===== src/rtl/pc_gen_pkg.sv =====
// pc_gen_pkg: shared types and constants for the fetch-stage PC generator.
// Optional build macro PC_COMPRESSED_EN selects halfword alignment
// (16/32-bit instructions) instead of word alignment.
package pc_gen_pkg;

   // FSM state encodings
   typedef enum logic [1:0] {
      PC_ST_BOOT = 2'd0,
      PC_ST_RUN  = 2'd1,
      PC_ST_HALT = 2'd2
   } pc_state_e;

   // PC increments for full and compressed instructions
   localparam int PC_STEP_WORD = 4;
   localparam int PC_STEP_HALF = 2;

   // Default address width and reset vector of the core
   localparam int          RV32_ADDR_WIDTH = 32;
   localparam logic [31:0] RST_INST_ADDR   = 32'h0000_0000;

   // Number of low address bits forced to zero on a redirect
`ifdef PC_COMPRESSED_EN
   localparam int PC_ALIGN_BITS = 1;
`else
   localparam int PC_ALIGN_BITS = 2;
`endif

endpackage


===== src/rtl/pc_gen_if.sv =====
// pc_gen_if: fetch address handshake between the PC generator (master)
// and instruction memory (slave).
// With PC_COMPRESSED_EN defined, memory also returns the length of the
// instruction being accepted (0 = 16-bit, 1 = 32-bit).
interface pc_gen_if import pc_gen_pkg::*; #(
   parameter int ADDR_WIDTH = RV32_ADDR_WIDTH
);
   logic [ADDR_WIDTH-1:0] pc_addr_o;
   logic                  pc_valid_o;
   logic                  fetch_ready_i;
`ifdef PC_COMPRESSED_EN
   logic                  inst_len_i;

   modport master (output pc_addr_o, output pc_valid_o,
                   input  fetch_ready_i, input inst_len_i);
   modport slave  (input  pc_addr_o, input pc_valid_o,
                   output fetch_ready_i, output inst_len_i);
`else
   modport master (output pc_addr_o, output pc_valid_o,
                   input  fetch_ready_i);
   modport slave  (input  pc_addr_o, input pc_valid_o,
                   output fetch_ready_i);
`endif
endinterface


===== src/rtl/pc_gen_redirect_sel.sv =====
// pc_redirect_sel: combinational redirect arbitration for pc_gen.
// Trap beats jump; the winning target has its alignment bits cleared and
// a misalign flag reports whether any of those bits were set.
// Alignment width follows PC_COMPRESSED_EN through pc_gen_pkg.
module pc_redirect_sel import pc_gen_pkg::*; #(
   parameter int ADDR_WIDTH = RV32_ADDR_WIDTH
) (
   input  logic                  trap_en_i,
   input  logic [ADDR_WIDTH-1:0] trap_addr_i,
   input  logic                  jump_en_i,
   input  logic [ADDR_WIDTH-1:0] jump_addr_i,
   output logic [ADDR_WIDTH-1:0] target_o,
   output logic                  redirect_o,
   output logic                  misalign_o
);

   localparam logic [ADDR_WIDTH-1:0] LOW_MASK = ADDR_WIDTH'((1 << PC_ALIGN_BITS) - 1);

   logic [ADDR_WIDTH-1:0] raw_target;

   // Pick the highest-priority request, then align it and flag dropped bits
   always_comb begin
      raw_target = trap_en_i ? trap_addr_i : jump_addr_i;
      target_o   = raw_target & ~LOW_MASK;
      redirect_o = trap_en_i | jump_en_i;
      misalign_o = (trap_en_i | jump_en_i) & ((raw_target & LOW_MASK) != '0);
   end

endmodule


===== src/rtl/pc_gen.sv =====
// pc_gen: fetch-stage next-PC generator.
// BOOT waits BOOT_DELAY cycles after reset, RUN issues fetch addresses with
// trap > jump > stall > advance priority, HALT parks the PC for the debugger
// (jumps act as debug PC writes, traps are ignored).
// Optional build macro PC_COMPRESSED_EN enables 2-byte steps driven by the
// instruction length reported at fetch acceptance.
module pc_gen import pc_gen_pkg::*; #(
   parameter int          ADDR_WIDTH = RV32_ADDR_WIDTH,
   parameter logic [31:0] RESET_ADDR = RST_INST_ADDR,
   parameter int          BOOT_DELAY = 4
) (
   input  logic                  clk,
   input  logic                  rst,
   input  logic                  stall_i,
   input  logic                  jump_en_i,
   input  logic [ADDR_WIDTH-1:0] jump_addr_i,
   input  logic                  trap_en_i,
   input  logic [ADDR_WIDTH-1:0] trap_addr_i,
   input  logic                  halt_req_i,
   input  logic                  resume_i,
   pc_gen_if.master              fetch_if,
   output logic                  halted_o,
   output logic                  redirect_o,
   output logic                  misalign_o
);

   localparam logic [ADDR_WIDTH-1:0] RST_PC = ADDR_WIDTH'(RESET_ADDR);

   pc_state_e             state_q;
   logic [ADDR_WIDTH-1:0] pc_q, pc_d;
   logic [7:0]            boot_cnt_q;
   logic                  valid_q, halted_q, redirect_q, misalign_q;

   logic                  sel_trap_en, sel_jump_en;
   logic [ADDR_WIDTH-1:0] sel_target;
   logic                  sel_redirect, sel_misalign;
   logic [ADDR_WIDTH-1:0] step;
   logic                  fetch_acc;
   logic                  boot_done;

   // Traps only matter while running; jumps also serve as debug PC writes in HALT
   assign sel_trap_en = trap_en_i & (state_q == PC_ST_RUN);
   assign sel_jump_en = jump_en_i & ((state_q == PC_ST_RUN) | (state_q == PC_ST_HALT));

   pc_redirect_sel #(
      .ADDR_WIDTH (ADDR_WIDTH)
   ) u_redirect_sel (
      .trap_en_i   (sel_trap_en),
      .trap_addr_i (trap_addr_i),
      .jump_en_i   (sel_jump_en),
      .jump_addr_i (jump_addr_i),
      .target_o    (sel_target),
      .redirect_o  (sel_redirect),
      .misalign_o  (sel_misalign)
   );

`ifdef PC_COMPRESSED_EN
   assign step = fetch_if.inst_len_i ? ADDR_WIDTH'(PC_STEP_WORD) : ADDR_WIDTH'(PC_STEP_HALF);
`else
   assign step = ADDR_WIDTH'(PC_STEP_WORD);
`endif

   // valid_q is only set in RUN, so this also implies the RUN state
   assign fetch_acc = valid_q & fetch_if.fetch_ready_i & ~stall_i;
   assign boot_done = (BOOT_DELAY == 0) || (boot_cnt_q == 8'(BOOT_DELAY - 1));

   // Next PC: redirect flushes any outstanding request, otherwise advance on acceptance
   always_comb begin
      pc_d = pc_q;
      if (sel_redirect)
         pc_d = sel_target;
      else if (fetch_acc)
         pc_d = pc_q + step;
   end

   // Control FSM with registered status outputs and the PC register
   always_ff @(posedge clk) begin
      if (rst) begin
         state_q    <= PC_ST_BOOT;
         pc_q       <= RST_PC;
         boot_cnt_q <= '0;
         valid_q    <= 1'b0;
         halted_q   <= 1'b0;
         redirect_q <= 1'b0;
         misalign_q <= 1'b0;
      end else begin
         pc_q       <= pc_d;
         redirect_q <= sel_redirect;
         misalign_q <= sel_misalign;
         case (state_q)
            PC_ST_BOOT: begin
               if (boot_done) begin
                  state_q <= PC_ST_RUN;
                  valid_q <= 1'b1;
               end else begin
                  boot_cnt_q <= boot_cnt_q + 8'd1;
               end
            end
            PC_ST_RUN: begin
               if (halt_req_i) begin
                  state_q  <= PC_ST_HALT;
                  valid_q  <= 1'b0;
                  halted_q <= 1'b1;
               end
            end
            PC_ST_HALT: begin
               if (resume_i && !halt_req_i) begin
                  state_q  <= PC_ST_RUN;
                  valid_q  <= 1'b1;
                  halted_q <= 1'b0;
               end
            end
            default: begin
               state_q  <= PC_ST_BOOT;
               valid_q  <= 1'b0;
               halted_q <= 1'b0;
            end
         endcase
      end
   end

   assign fetch_if.pc_addr_o  = pc_q;
   assign fetch_if.pc_valid_o = valid_q;
   assign halted_o            = halted_q;
   assign redirect_o          = redirect_q;
   assign misalign_o          = misalign_q;

endmodule


===== src/flat_wrapper.sv =====
// flat-port wrapper written by rule: the top's interface ports become plain ports
module pc_gen_flat import pc_gen_pkg::*;
#(
   parameter int          ADDR_WIDTH = RV32_ADDR_WIDTH,
   parameter logic [31:0] RESET_ADDR = RST_INST_ADDR,
   parameter int          BOOT_DELAY = 4
)
  (clk, rst, stall_i, jump_en_i, jump_addr_i, trap_en_i, trap_addr_i, halt_req_i, resume_i, halted_o, redirect_o, misalign_o, fetch_if_pc_addr_o, fetch_if_pc_valid_o, fetch_if_fetch_ready_i);
  pc_gen_if #(.ADDR_WIDTH(ADDR_WIDTH)) fetch_if_i ();
  input  logic clk;
  input  logic rst;
  input  logic stall_i;
  input  logic jump_en_i;
  input  logic [ADDR_WIDTH-1:0] jump_addr_i;
  input  logic trap_en_i;
  input  logic [ADDR_WIDTH-1:0] trap_addr_i;
  input  logic halt_req_i;
  input  logic resume_i;
  output logic halted_o;
  output logic redirect_o;
  output logic misalign_o;
  output wire logic [$bits(fetch_if_i.pc_addr_o)-1:0] fetch_if_pc_addr_o;
  output wire logic [$bits(fetch_if_i.pc_valid_o)-1:0] fetch_if_pc_valid_o;
  input wire logic [$bits(fetch_if_i.fetch_ready_i)-1:0] fetch_if_fetch_ready_i;
  assign fetch_if_pc_addr_o = fetch_if_i.pc_addr_o;
  assign fetch_if_pc_valid_o = fetch_if_i.pc_valid_o;
  assign fetch_if_i.fetch_ready_i = fetch_if_fetch_ready_i;
  pc_gen #(.ADDR_WIDTH(ADDR_WIDTH), .RESET_ADDR(RESET_ADDR), .BOOT_DELAY(BOOT_DELAY)) u_core (.clk(clk), .rst(rst), .stall_i(stall_i), .jump_en_i(jump_en_i), .jump_addr_i(jump_addr_i), .trap_en_i(trap_en_i), .trap_addr_i(trap_addr_i), .halt_req_i(halt_req_i), .resume_i(resume_i), .fetch_if(fetch_if_i), .halted_o(halted_o), .redirect_o(redirect_o), .misalign_o(misalign_o));
endmodule

===== config.mk =====
export PLATFORM = ihp-sg13g2
export DESIGN_NAME = pc_gen_flat
export DESIGN_NICKNAME = d
export VERILOG_FILES = /design/src/rtl/pc_gen_pkg.sv /design/src/rtl/pc_gen_if.sv /design/src/rtl/pc_gen_redirect_sel.sv /design/src/rtl/pc_gen.sv /design/src/flat_wrapper.sv
export SDC_FILE = /design/constraint.sdc
export NUM_CORES = 1
export LEC_CHECK = 0
export ABC_AREA = 1
export BUFFER_PORTS_ARGS = -buffer_cell sg13g2_buf_4
export CORE_AREA = 25 25 140 143
export DETAILED_ROUTE_END_ITERATION = 6
export DIE_AREA = 0 0 165 168
export PLACE_DENSITY = 0.67
export SYNTH_ARGS = -nofsm -noshare
export SYNTH_HDL_FRONTEND = slang
export SYNTH_SLANG_ARGS = --single-unit

===== constraint.sdc =====
create_clock -name clk -period 4.7 [get_ports clk]
set_clock_uncertainty 0.2 [all_clocks]
set_input_delay 0.705 -clock clk [delete_from_list [all_inputs] [get_ports clk]]
set_output_delay 0.705 -clock clk [all_outputs]
set_load 0.02 [all_outputs]

==> results of run 1 <==
-- cells by family (layout without fill, tap and decap cells) --
group,count (synthesis),after routing,share of synthesized area
buffers and inverters,78,201,0.0974
AND/OR/NAND/NOR,183,183,0.293
multiplexers,5,5,0.0176
AO/OA/AOI/OAI,85,85,0.177
XOR/XNOR,1,1,0.00282
flip-flops,43,43,0.410
other,2,45,0.00282
-- tightest hold or removal path, delay by kind of cell, from the launching register on --
kind | cells | cell delay [ps]
flops | 1 | 180
simple gates | 2 | 100
-- metrics by stage --
step | instances | setup WS [ps] | area (sq um)
2_1_floorplan | 440 | 2190 | 5460
3_3_place_gp | 549 | 1990 | 6970
3_5_place_dp | 549 | 1850 | 6970
4_1_cts | 563 | 1850 | 7130
5_1_grt | 563 | 1510 | 7130
6_report | 563 | 1840 | 7130
-- power by group --
group,internal (uW),switching [uW]
sequential,642,53.7
combinational,234,304
clock,73.5,84.3
total,949,442
-- worst max path at each step --
stage / from / endpoint / cells after the start
floorplan: u_core.fetch_if.pc_addr_o[3]$_SDFFE_PP0P_ / u_core.fetch_if.pc_addr_o[31]$_SDFFE_PP0P_ / 17
global placement: u_core.fetch_if.pc_addr_o[3]$_SDFFE_PP0P_ / u_core.fetch_if.pc_addr_o[31]$_SDFFE_PP0P_ / 17
detailed placement: u_core.fetch_if.pc_addr_o[3]$_SDFFE_PP0P_ / u_core.fetch_if.pc_addr_o[31]$_SDFFE_PP0P_ / 17
CTS: u_core.fetch_if.pc_addr_o[3]$_SDFFE_PP0P_ / u_core.fetch_if.pc_addr_o[31]$_SDFFE_PP0P_ / 16
global route: u_core.fetch_if.pc_addr_o[3]$_SDFFE_PP0P_ / u_core.fetch_if.pc_addr_o[31]$_SDFFE_PP0P_ / 16
finish: u_core.fetch_if.pc_addr_o[3]$_SDFFE_PP0P_ / u_core.fetch_if.pc_addr_o[31]$_SDFFE_PP0P_ / 16
-- sequential cells by signal (all words and copies together) (netlist names) --
register / cells
u_core.halted_o: 1
u_core.redirect_o: 1
u_core.fetch_if.pc_addr_o: 30
u_core.boot_cnt_q: 8
u_core.state_q: 2
u_core.misalign_o: 1
-- cell usage after synthesis, types with 2 or more instances --
master     n
nand2_1   63
nor2_1    59
inv_1     55
dfrbpq_1  43
a21oi_1   30
o21ai_1   28
a221oi_1  23
nand3_1   19
buf_1     15
nor3_1    11
nand2b_1   9
nor3_2     6
mux2_1     5
nor2b_1    5
buf_4      4
nand4_1    4
buf_2      3
nand3b_1   3
nor4_1     3
a22oi_1    2
-- final cells by class --
class / count / share of cell area
inverter: 56 / 0.0430
clock buffer: 9 / 0.0183
multi-input combinational: 274 / 0.354
timing repair buffer: 131 / 0.240
clock inverter: 5 / 0.00382
sequential: 43 / 0.295
tie: 45 / 0.0458
-- layer usage --
metal | vias to the layer above | part of all wire | global-route usage | wire (um)
Metal5 | - | 0 | 0 | 0
Metal4 | 0 | 0.022 | 0 | 296
Metal3 | 63 | 0.49 | 0.116 | 6550
Metal2 | 1293 | 0.48 | 0.150 | 6430
Metal1 | 1645 | - | - | -
==> flow_metrics.py, run 1 <==
metrics = {
    "timing": {
        "grt_setup_unrepaired": "no",
        "min_period_ps": 2860,
        "drv_slew": 0,
        "setup-tns-final_ps": 0,
        "max-slew-margin-rel": 0.882,
        "fmax_mhz": 349,
        "hold_viol": 0,
        "hold_ws_ps": 111,
        "drv_fanout": 0,
        "finalCritPeriodShare": 0.609,
        "final-setup-viol-count": 0,
        "worst-slew-pin-transition_ps": 295,
    },
    "clock_tree": {
        "path_clk_slew_ps": 40,
        "cts_sinks": 43,
        "cts_resized": 0,
        "htree_levels": 3,
        "cts_tree": "built",
        "holdBufCountCts": 0,
        "clock_latency_ps": 230,
        "clock_path_buffers": 2,
        "cts-root-buf": "buf_4",
        "postCtsSetupBuffers": 0,
        "cts_buffers": 9,
    },
    "finish": {
        "diodes": 0,
        "drive_gt1_frac": 0.218,
        "final_common_cell": "buf_4",
        "regArea_sq_um": 2110,
        "final_cell_mix": "buf_4, nand2_1, inv_1, nor2_1",
        "nets": 632,
        "fillers": 775,
        "fin_util": 0.551,
        "multi_input_area_sq_um": 2520,
        "syn_to_final_growth_pct": 38.7,
    },
    "synthesis": {
        "synth_area_sq_um": 5140,
        "syn_inst": 397,
        "synth_ff_type": "dfrbpq_1",
        "yosysWarnings": 1,
        "ys_seq_area_frac": 0.410,
        "synth_area_per_cell_sq_um": 13.0,
        "yosys.area.top_type": "dfrbpq_1",
        "synth_seq_cells": 43,
        "synth_top_area_share": 0.410,
        "synth_area_leaders": "dfrbpq_1, nand2_1, nor2_1, a221oi_1, inv_1",
        "yosysUniqueCellTypes": 27,
    },
    "floorplan": {
        "initial_utilization": 0.397,
        "dieArea_sq_um": 27700,
        "fp.dieH_um": 168,
        "core_sq_um": 13000,
        "fp.dieW_um": 165,
        "io_pins": 108,
        "num_tap_cells": 0,
        "num_rows": 30,
    },
    "critical_path": {
        "worstSetupPathType": "reg -> reg",
        "cp_data_required_time_ps": 4610,
        "reg2reg_from": "u_core.fetch_if.pc_addr_o[3]$_SDFFE_PP0P_",
        "rrSetupSlack_ps": 1840,
        "path_cells": "nand2_2, nor3_2, nand4_1, nor3_2, nand4_1, nor3_2, nand4_1, nor3_2, nand3_1, nor3_2, nand3_1, nor3_2, nand3_1, nand3_1, nand2_1, a21oi_2",
        "path_buf_inv": 0,
        "slowest_delay_ps": 250,
        "end_kind": "register",
        "path_common_cell": "nor3_2",
        "regToRegEndpoint": "u_core.fetch_if.pc_addr_o[31]$_SDFFE_PP0P_",
        "critPathArrivalTime_ps": 2780,
        "crit_fanout": 5,
        "crit_slowest_cell": "nand4_1",
        "critPathLaunchType": "register",
        "rr_worst_depth": 16,
        "crit_family": "simple AND/OR/NAND/NOR gates",
    },
    "grt": {
        "antenna_found_initial": 0,
        "grt_pass1_wl_um": 20500,
        "grt_pass1_vias": 3162,
        "groute.usage.overall": 0.0659,
        "grt_max_degree": 9,
        "grt_overflow": 0,
    },
    "place": {
        "place.gp.congestion": 0.581,
        "dp.final_hpwl_um": 11300,
        "port_buffers": 105,
    },
    "routing": {
        "firstDrtPassIters": 4,
        "postRouteAntennaNets": 0,
        "via_count": 3001,
        "drt_iter0_markers": 228,
        "drc": 0,
        "avgRoutedWirePerCell_um": 23.6,
        "via_per_inst": 5.33,
        "wirelength_um": 13300,
    },
    "power": {
        "ir_drop_mv": 3.37,
        "finalPower_uw": 1390,
        "p_leak_uw": 0.399,
        "power_density_nw_per_um2": 195,
    },
    "min_path": {
        "whs_path_depth": 2,
        "hold_class": "reg -> reg",
        "min_from": "u_core.boot_cnt_q[1]$_SDFFE_PP0P_",
        "min_to": "u_core.boot_cnt_q[1]$_SDFFE_PP0P_",
    },
    "run": {
        "cap_viol_max_count": 0,
    },
    "run_status": {
        "run_status": "finished clean",
    },
}
(Power assumes the default switching activity.)
==> inputs of run 2 (changes only) <==
- PLACE_DENSITY: 0.67 -> 0.7
- clock period: 4.7 -> 2.5 ns (I/O delays scaled with it)
==> run 2 against run 1 <==
  * The flow now finishes with violations (negative setup slack)
  * Sequential power rose by 88%
  * Fmax rose by 13%
  * Design area rose by 2.7%
  * Power rose by 90%
  * Non-clock buffer count rose by 24
  * Utilization rose by 1.5 points
  * Register-to-register slack got worse by 1900 ps
  * Largest cell class unchanged
==> flow_metrics.py, run 2 (synthesis gave the netlist of run 1 again) <==
metrics = {
    "run_status": {
        "run_status": "finished, violations left",
        "violations": "negative setup slack",
    },
    "floorplan": {
        "fp.dieW_um": 165,
        "dieArea_sq_um": 27700,
        "num_rows": 30,
        "initial_utilization": 0.397,
        "fp.dieH_um": 168,
        "io_pins": 108,
        "num_tap_cells": 0,
        "core_sq_um": 13000,
    },
    "finish": {
        "fillers": 754,
        "final_cell_mix": "buf_4, nand2_1, inv_1, nor2_1, buf_1",
        "nets": 656,
        "final_area_sq_um": 7320,
        "fin_util": 0.565,
        "final_common_cell": "buf_4",
        "syn_to_final_growth_pct": 42.4,
        "drive_gt1_frac": 0.223,
        "largest_reg_flops": 30,
        "diodes": 0,
    },
    "routing": {
        "via_count": 3106,
        "via_per_inst": 5.29,
        "drc": 0,
        "wl_metal3_um": 6770,
        "firstDrtPassIters": 4,
        "wirelength_um": 13700,
        "postRouteAntennaNets": 0,
        "wl_metal2_um": 6680,
        "drt_iter0_markers": 202,
        "avgRoutedWirePerCell_um": 23.4,
        "top_layer": "Metal4",
        "metal4WireLength_um": 279,
    },
    "power": {
        "p_sw_uw": 852,
        "finalPower_uw": 2650,
        "p_clk_frac": 0.115,
        "p_sw_frac": 0.322,
        "p_comb_frac": 0.391,
        "power_density_nw_per_um2": 361,
        "p_leak_uw": 0.389,
        "power.internal_uw": 1800,
        "ir_drop_mv": 9.61,
        "p_seq_frac": 0.495,
    },
    "place": {
        "dpl_cell_area_sq_um": 7020,
        "place_ws_ps": -10.0,
        "dp.final_hpwl_um": 11400,
        "place.gp.congestion": 0.571,
        "port_buffers": 105,
    },
    "timing": {
        "setup-tns-final_ps": -72.7,
        "max-slew-margin-rel": 0.879,
        "finalCritPeriodShare": 1.01,
        "drv_slew": 0,
        "drv_fanout": 0,
        "grt_setup_unrepaired": "yes",
        "hold_viol": 0,
        "final-setup-viol-count": 3,
        "fmax_mhz": 395,
        "finalWorstSetupSlack_ps": -29.9,
        "worst-slew-pin-transition_ps": 303,
        "min_period_ps": 2530,
    },
    "min_path": {
        "hold_class": "in -> reg",
        "whs_path_depth": 2,
        "min_to": "u_core.state_q[1]$_SDFFE_PP0P_",
        "min_from": "rst",
    },
    "clock_tree": {
        "cts-root-buf": "buf_4",
        "cts_buffers": 9,
        "path_clk_slew_ps": 50,
        "cts_tree": "built",
        "cts_sinks": 43,
        "clock_latency_ps": 230,
        "clock_path_buffers": 2,
        "htree_levels": 3,
    },
    "grt": {
        "groute.usage.overall": 0.0657,
        "grt_max_degree": 9,
        "grt_pass1_vias": 3145,
        "antenna_found_initial": 0,
        "grt_pass1_wl_um": 20600,
        "grt_overflow": 0,
    },
    "critical_path": {
        "crit_fanout": 4,
        "critPathArrivalTime_ps": 2410,
        "crit_slowest_cell": "dfrbpq_2",
        "cp_data_required_time_ps": 2380,
        "regToRegEndpoint": "u_core.fetch_if.pc_addr_o[28]$_SDFFE_PP0P_",
        "path_cells": "nand2_2, nor3_2, nand4_1, buf_2, nor3_2, nand4_1, nor3_2, nand4_1, nor3_2, nand3_1, nor3_2, buf_2, nand4_1, buf_1, nand2_1, nand3_1, a221oi_1",
        "rrSetupSlack_ps": -30,
        "reg2reg_from": "u_core.fetch_if.pc_addr_o[2]$_SDFFE_PP0P_",
        "crit_family": "simple AND/OR/NAND/NOR gates",
        "crit_path_start": "u_core.fetch_if.pc_addr_o[2]$_SDFFE_PP0P_",
        "critPathLaunchType": "register",
        "worstSetupPathType": "reg -> reg",
        "path_common_cell": "nor3_2",
        "rr_worst_depth": 17,
        "path_buf_inv": 3,
        "end_kind": "register",
        "slowest_delay_ps": 200,
    },
    "run": {
        "cap_viol_max_count": 0,
    },
}
## run 2: timing repair
item	CTS	global route
setup buffers	3	15
setup endpoints to repair	2	8
hold buffers	0	0
resized for setup	0	7
pin swaps	4	12
## run 2: layer usage
layer   up-vias  GRT usage
Metal3       65      0.119
Metal4        0          0
Metal5        -          0
Metal1     1690          -
Metal2     1351      0.147
## run 2: power by group through the flow
stage / sequential [uW] / clock, uW / combinational, uW
floorplan: 1390 / 0 / 516
global placement: 1320 / 0 / 1010
detailed placement: 1320 / 0 / 1030
CTS: 1310 / 312 / 1040
global route: 1330 / 345 / 1150
finish: 1310 / 304 / 1030
## run 2: layout make-up
cell class | count | area, sq um | share of cell area
Multi-Input combinational cell | 274 | 2530 | 0.345
Sequential cell | 43 | 2110 | 0.289
Timing Repair Buffer | 155 | 1890 | 0.258
Tie cell | 45 | 327 | 0.0446
Inverter | 56 | 307 | 0.0419
Clock buffer | 9 | 131 | 0.0178
Clock inverter | 5 | 27.2 | 0.00372
## run 2: worst max-delay path by stage
stage                                                       endpoint  slack [ps]  cells after the start
final                     u_core.fetch_if.pc_addr_o[28]$_SDFFE_PP0P_         -30                     17
after global routing      u_core.fetch_if.pc_addr_o[29]$_SDFFE_PP0P_        -320                     18
after detailed placement  u_core.fetch_if.pc_addr_o[29]$_SDFFE_PP0P_         -10                     17
after global placement    u_core.fetch_if.pc_addr_o[31]$_SDFFE_PP0P_          40                     17
after CTS                 u_core.fetch_if.pc_addr_o[29]$_SDFFE_PP0P_           5                     18
after floorplan           u_core.fetch_if.pc_addr_o[31]$_SDFFE_PP0P_          -8                     17
## run 2: metrics by stage
step	instances	hold WS, ps
2_1_floorplan	440	75.6
3_3_place_gp	555	98.9
3_5_place_dp	555	103
4_1_cts	572	90.2
5_1_grt	587	84.4
6_report	587	100
==> inputs of run 3 (changes only) <==
==> constraint.sdc (replaced) <==
create_clock -name clk -period 2.5 [get_ports clk]
set_clock_uncertainty 0.2 [all_clocks]
set_input_delay 0.5 -clock clk [delete_from_list [all_inputs] [get_ports clk]]
set_output_delay 0.5 -clock clk [all_outputs]
set_load 0.02 [all_outputs]
==> run 3 against run 2 <==
  * Final cell count grew 2.9%
  * The run now ends clean
  * Critical path depth grew 1
  * Via count is 2.0% higher
  * Combinational power barely moved
  * Largest cell class unchanged
  * Non-clock buffer count up 17
==> flow_metrics.py, run 3 (synthesis gave the netlist of run 1 again) <==
metrics = {
    "run_status": {
        "run_status": "finished clean",
    },
    "critical_path": {
        "slowest_delay_ps": 210,
        "critPathLaunchType": "register",
        "end_kind": "register",
        "crit_slowest_cell": "dfrbpq_2",
        "crit_fanout": 3,
        "rrSetupSlack_ps": 4,
        "path_common_cell": "nor3_2",
        "worstSetupPathType": "reg -> reg",
        "regToRegEndpoint": "u_core.fetch_if.pc_addr_o[28]$_SDFFE_PP0P_",
        "critPathArrivalTime_ps": 2390,
        "path_cells": "nand2_2, nor3_2, nand4_1, buf_1, nor3_2, nand4_1, nor3_2, nand4_1, buf_2, nor3_2, nand3_1, nor3_2, buf_2, nand4_1, buf_1, nand2_1, nand3_1, a221oi_1",
        "cp_data_required_time_ps": 2390,
        "crit_path_start": "u_core.fetch_if.pc_addr_o[2]$_SDFFE_PP0P_",
        "reg2reg_from": "u_core.fetch_if.pc_addr_o[2]$_SDFFE_PP0P_",
        "rr_worst_depth": 18,
    },
    "power": {
        "power_density_nw_per_um2": 356,
        "p_leak_uw": 0.384,
        "finalPower_uw": 2660,
        "ir_drop_mv": 5.41,
    },
    "place": {
        "placed_cells": 555,
        "place.gp.congestion": 0.574,
        "port_buffers": 105,
        "dp.final_hpwl_um": 11500,
        "dpl_cell_area_sq_um": 7020,
    },
    "floorplan": {
        "num_tap_cells": 0,
        "fp.dieH_um": 168,
        "fp.dieW_um": 165,
        "initial_utilization": 0.397,
        "core_sq_um": 13000,
        "dieArea_sq_um": 27700,
        "num_rows": 30,
        "io_pins": 108,
    },
    "timing": {
        "fmax_mhz": 401,
        "drv_fanout": 0,
        "final-setup-viol-count": 0,
        "hold_viol": 0,
        "worst-slew-pin-transition_ps": 286,
        "max-slew-margin-rel": 0.886,
        "drv_slew": 0,
        "min_period_ps": 2500,
        "setup-tns-final_ps": 0,
        "grt_setup_unrepaired": "yes",
        "finalCritPeriodShare": 0.999,
    },
    "finish": {
        "final_cell_mix": "buf_4, nand2_1, buf_1, inv_1, nor2_1",
        "drive_gt1_frac": 0.228,
        "final_cells": 604,
        "largest_reg_flops": 30,
        "syn_to_final_growth_pct": 45.2,
        "nets": 673,
        "final_area_sq_um": 7470,
        "diodes": 0,
        "fin_util": 0.576,
        "final_common_cell": "buf_4",
    },
    "grt": {
        "grt_pass1_vias": 3284,
        "grt_max_degree": 9,
        "grt_pass1_wl_um": 21200,
        "grt_overflow": 0,
        "antenna_found_initial": 0,
        "groute.usage.overall": 0.0683,
    },
    "min_path": {
        "whs_path_depth": 2,
        "min_to": "u_core.boot_cnt_q[7]$_SDFFE_PP0P_",
        "min_from": "u_core.boot_cnt_q[7]$_SDFFE_PP0P_",
        "hold_class": "reg -> reg",
    },
    "clock_tree": {
        "cts-root-buf": "buf_4",
        "path_clk_slew_ps": 50,
        "cts_buffers": 9,
        "cts_sinks": 43,
        "htree_levels": 3,
        "cts_tree": "built",
        "clock_path_buffers": 2,
        "clock_latency_ps": 240,
    },
    "run": {
        "cap_viol_max_count": 0,
    },
    "routing": {
        "drc": 0,
        "drt_iter0_markers": 174,
        "via_per_inst": 5.25,
        "avgRoutedWirePerCell_um": 23.3,
        "firstDrtPassIters": 5,
        "via_count": 3169,
        "postRouteAntennaNets": 0,
        "wirelength_um": 14100,
    },
}
[run 3: changes by cell type in the layout (fill, tap and decap cells not counted), moves of 2 or more]
cell	previous run	this run
nand2_2	3	1
nand2_1	61	63
buf_2	2	7
buf_1	48	60
[run 3: timing repair]
action	in CTS	in global routing
resized for setup	3	11
pin swaps	10	18
setup endpoints to repair	4	11
hold buffers	0	0
setup buffers	30	10
[run 3: worst max-delay path: cells and delay by family (launching register included)]
kind,cells,cell delay [ps]
flops,1,210
compound gates,1,160
simple gates,13,1350
buf+inv,4,440
[run 3: cell type report]
type / count / area [sq um]
fillers: 736 / 5490
clock inverters: 5 / 27.2
inverters: 56 / 308
tie cells: 45 / 327
repair buffers: 172 / 2020
multi-input cells: 274 / 2540
flip-flops and latches: 43 / 2110
clock buffers: 9 / 131
[run 3: per-stage QoR]
stage,hold slack (ps),worst slack [ps]
floorplan,75.6,-8.34
global placement,97.8,42.6
detailed placement,109,-99.8
CTS,124,17.8
global route,138,-209
finish,118,3.67
[run 3: report_power, final]
| group | internal [uW] | switching, uW |
|---|---|---|
| registers | 1210 | 101 |
| clock network | 138 | 167 |
| logic | 452 | 588 |
| total | 1800 | 856 |
[run 3: worst max path at each step]
stage	end
global placement	u_core.fetch_if.pc_addr_o[31]$_SDFFE_PP0P_
detailed placement	u_core.fetch_if.pc_addr_o[31]$_SDFFE_PP0P_
CTS	u_core.fetch_if.pc_addr_o[29]$_SDFFE_PP0P_
floorplan	u_core.fetch_if.pc_addr_o[31]$_SDFFE_PP0P_
global route	u_core.fetch_if.pc_addr_o[28]$_SDFFE_PP0P_
finish	u_core.fetch_if.pc_addr_o[28]$_SDFFE_PP0P_
[run 3: metal layers]
layer | global-route usage | routed length [um] | share of wire
Metal2 | 0.157 | 6840 | 0.49
Metal5 | 0 | 0 | 0
Metal4 | 0.00128 | 399 | 0.028
Metal3 | 0.118 | 6820 | 0.49
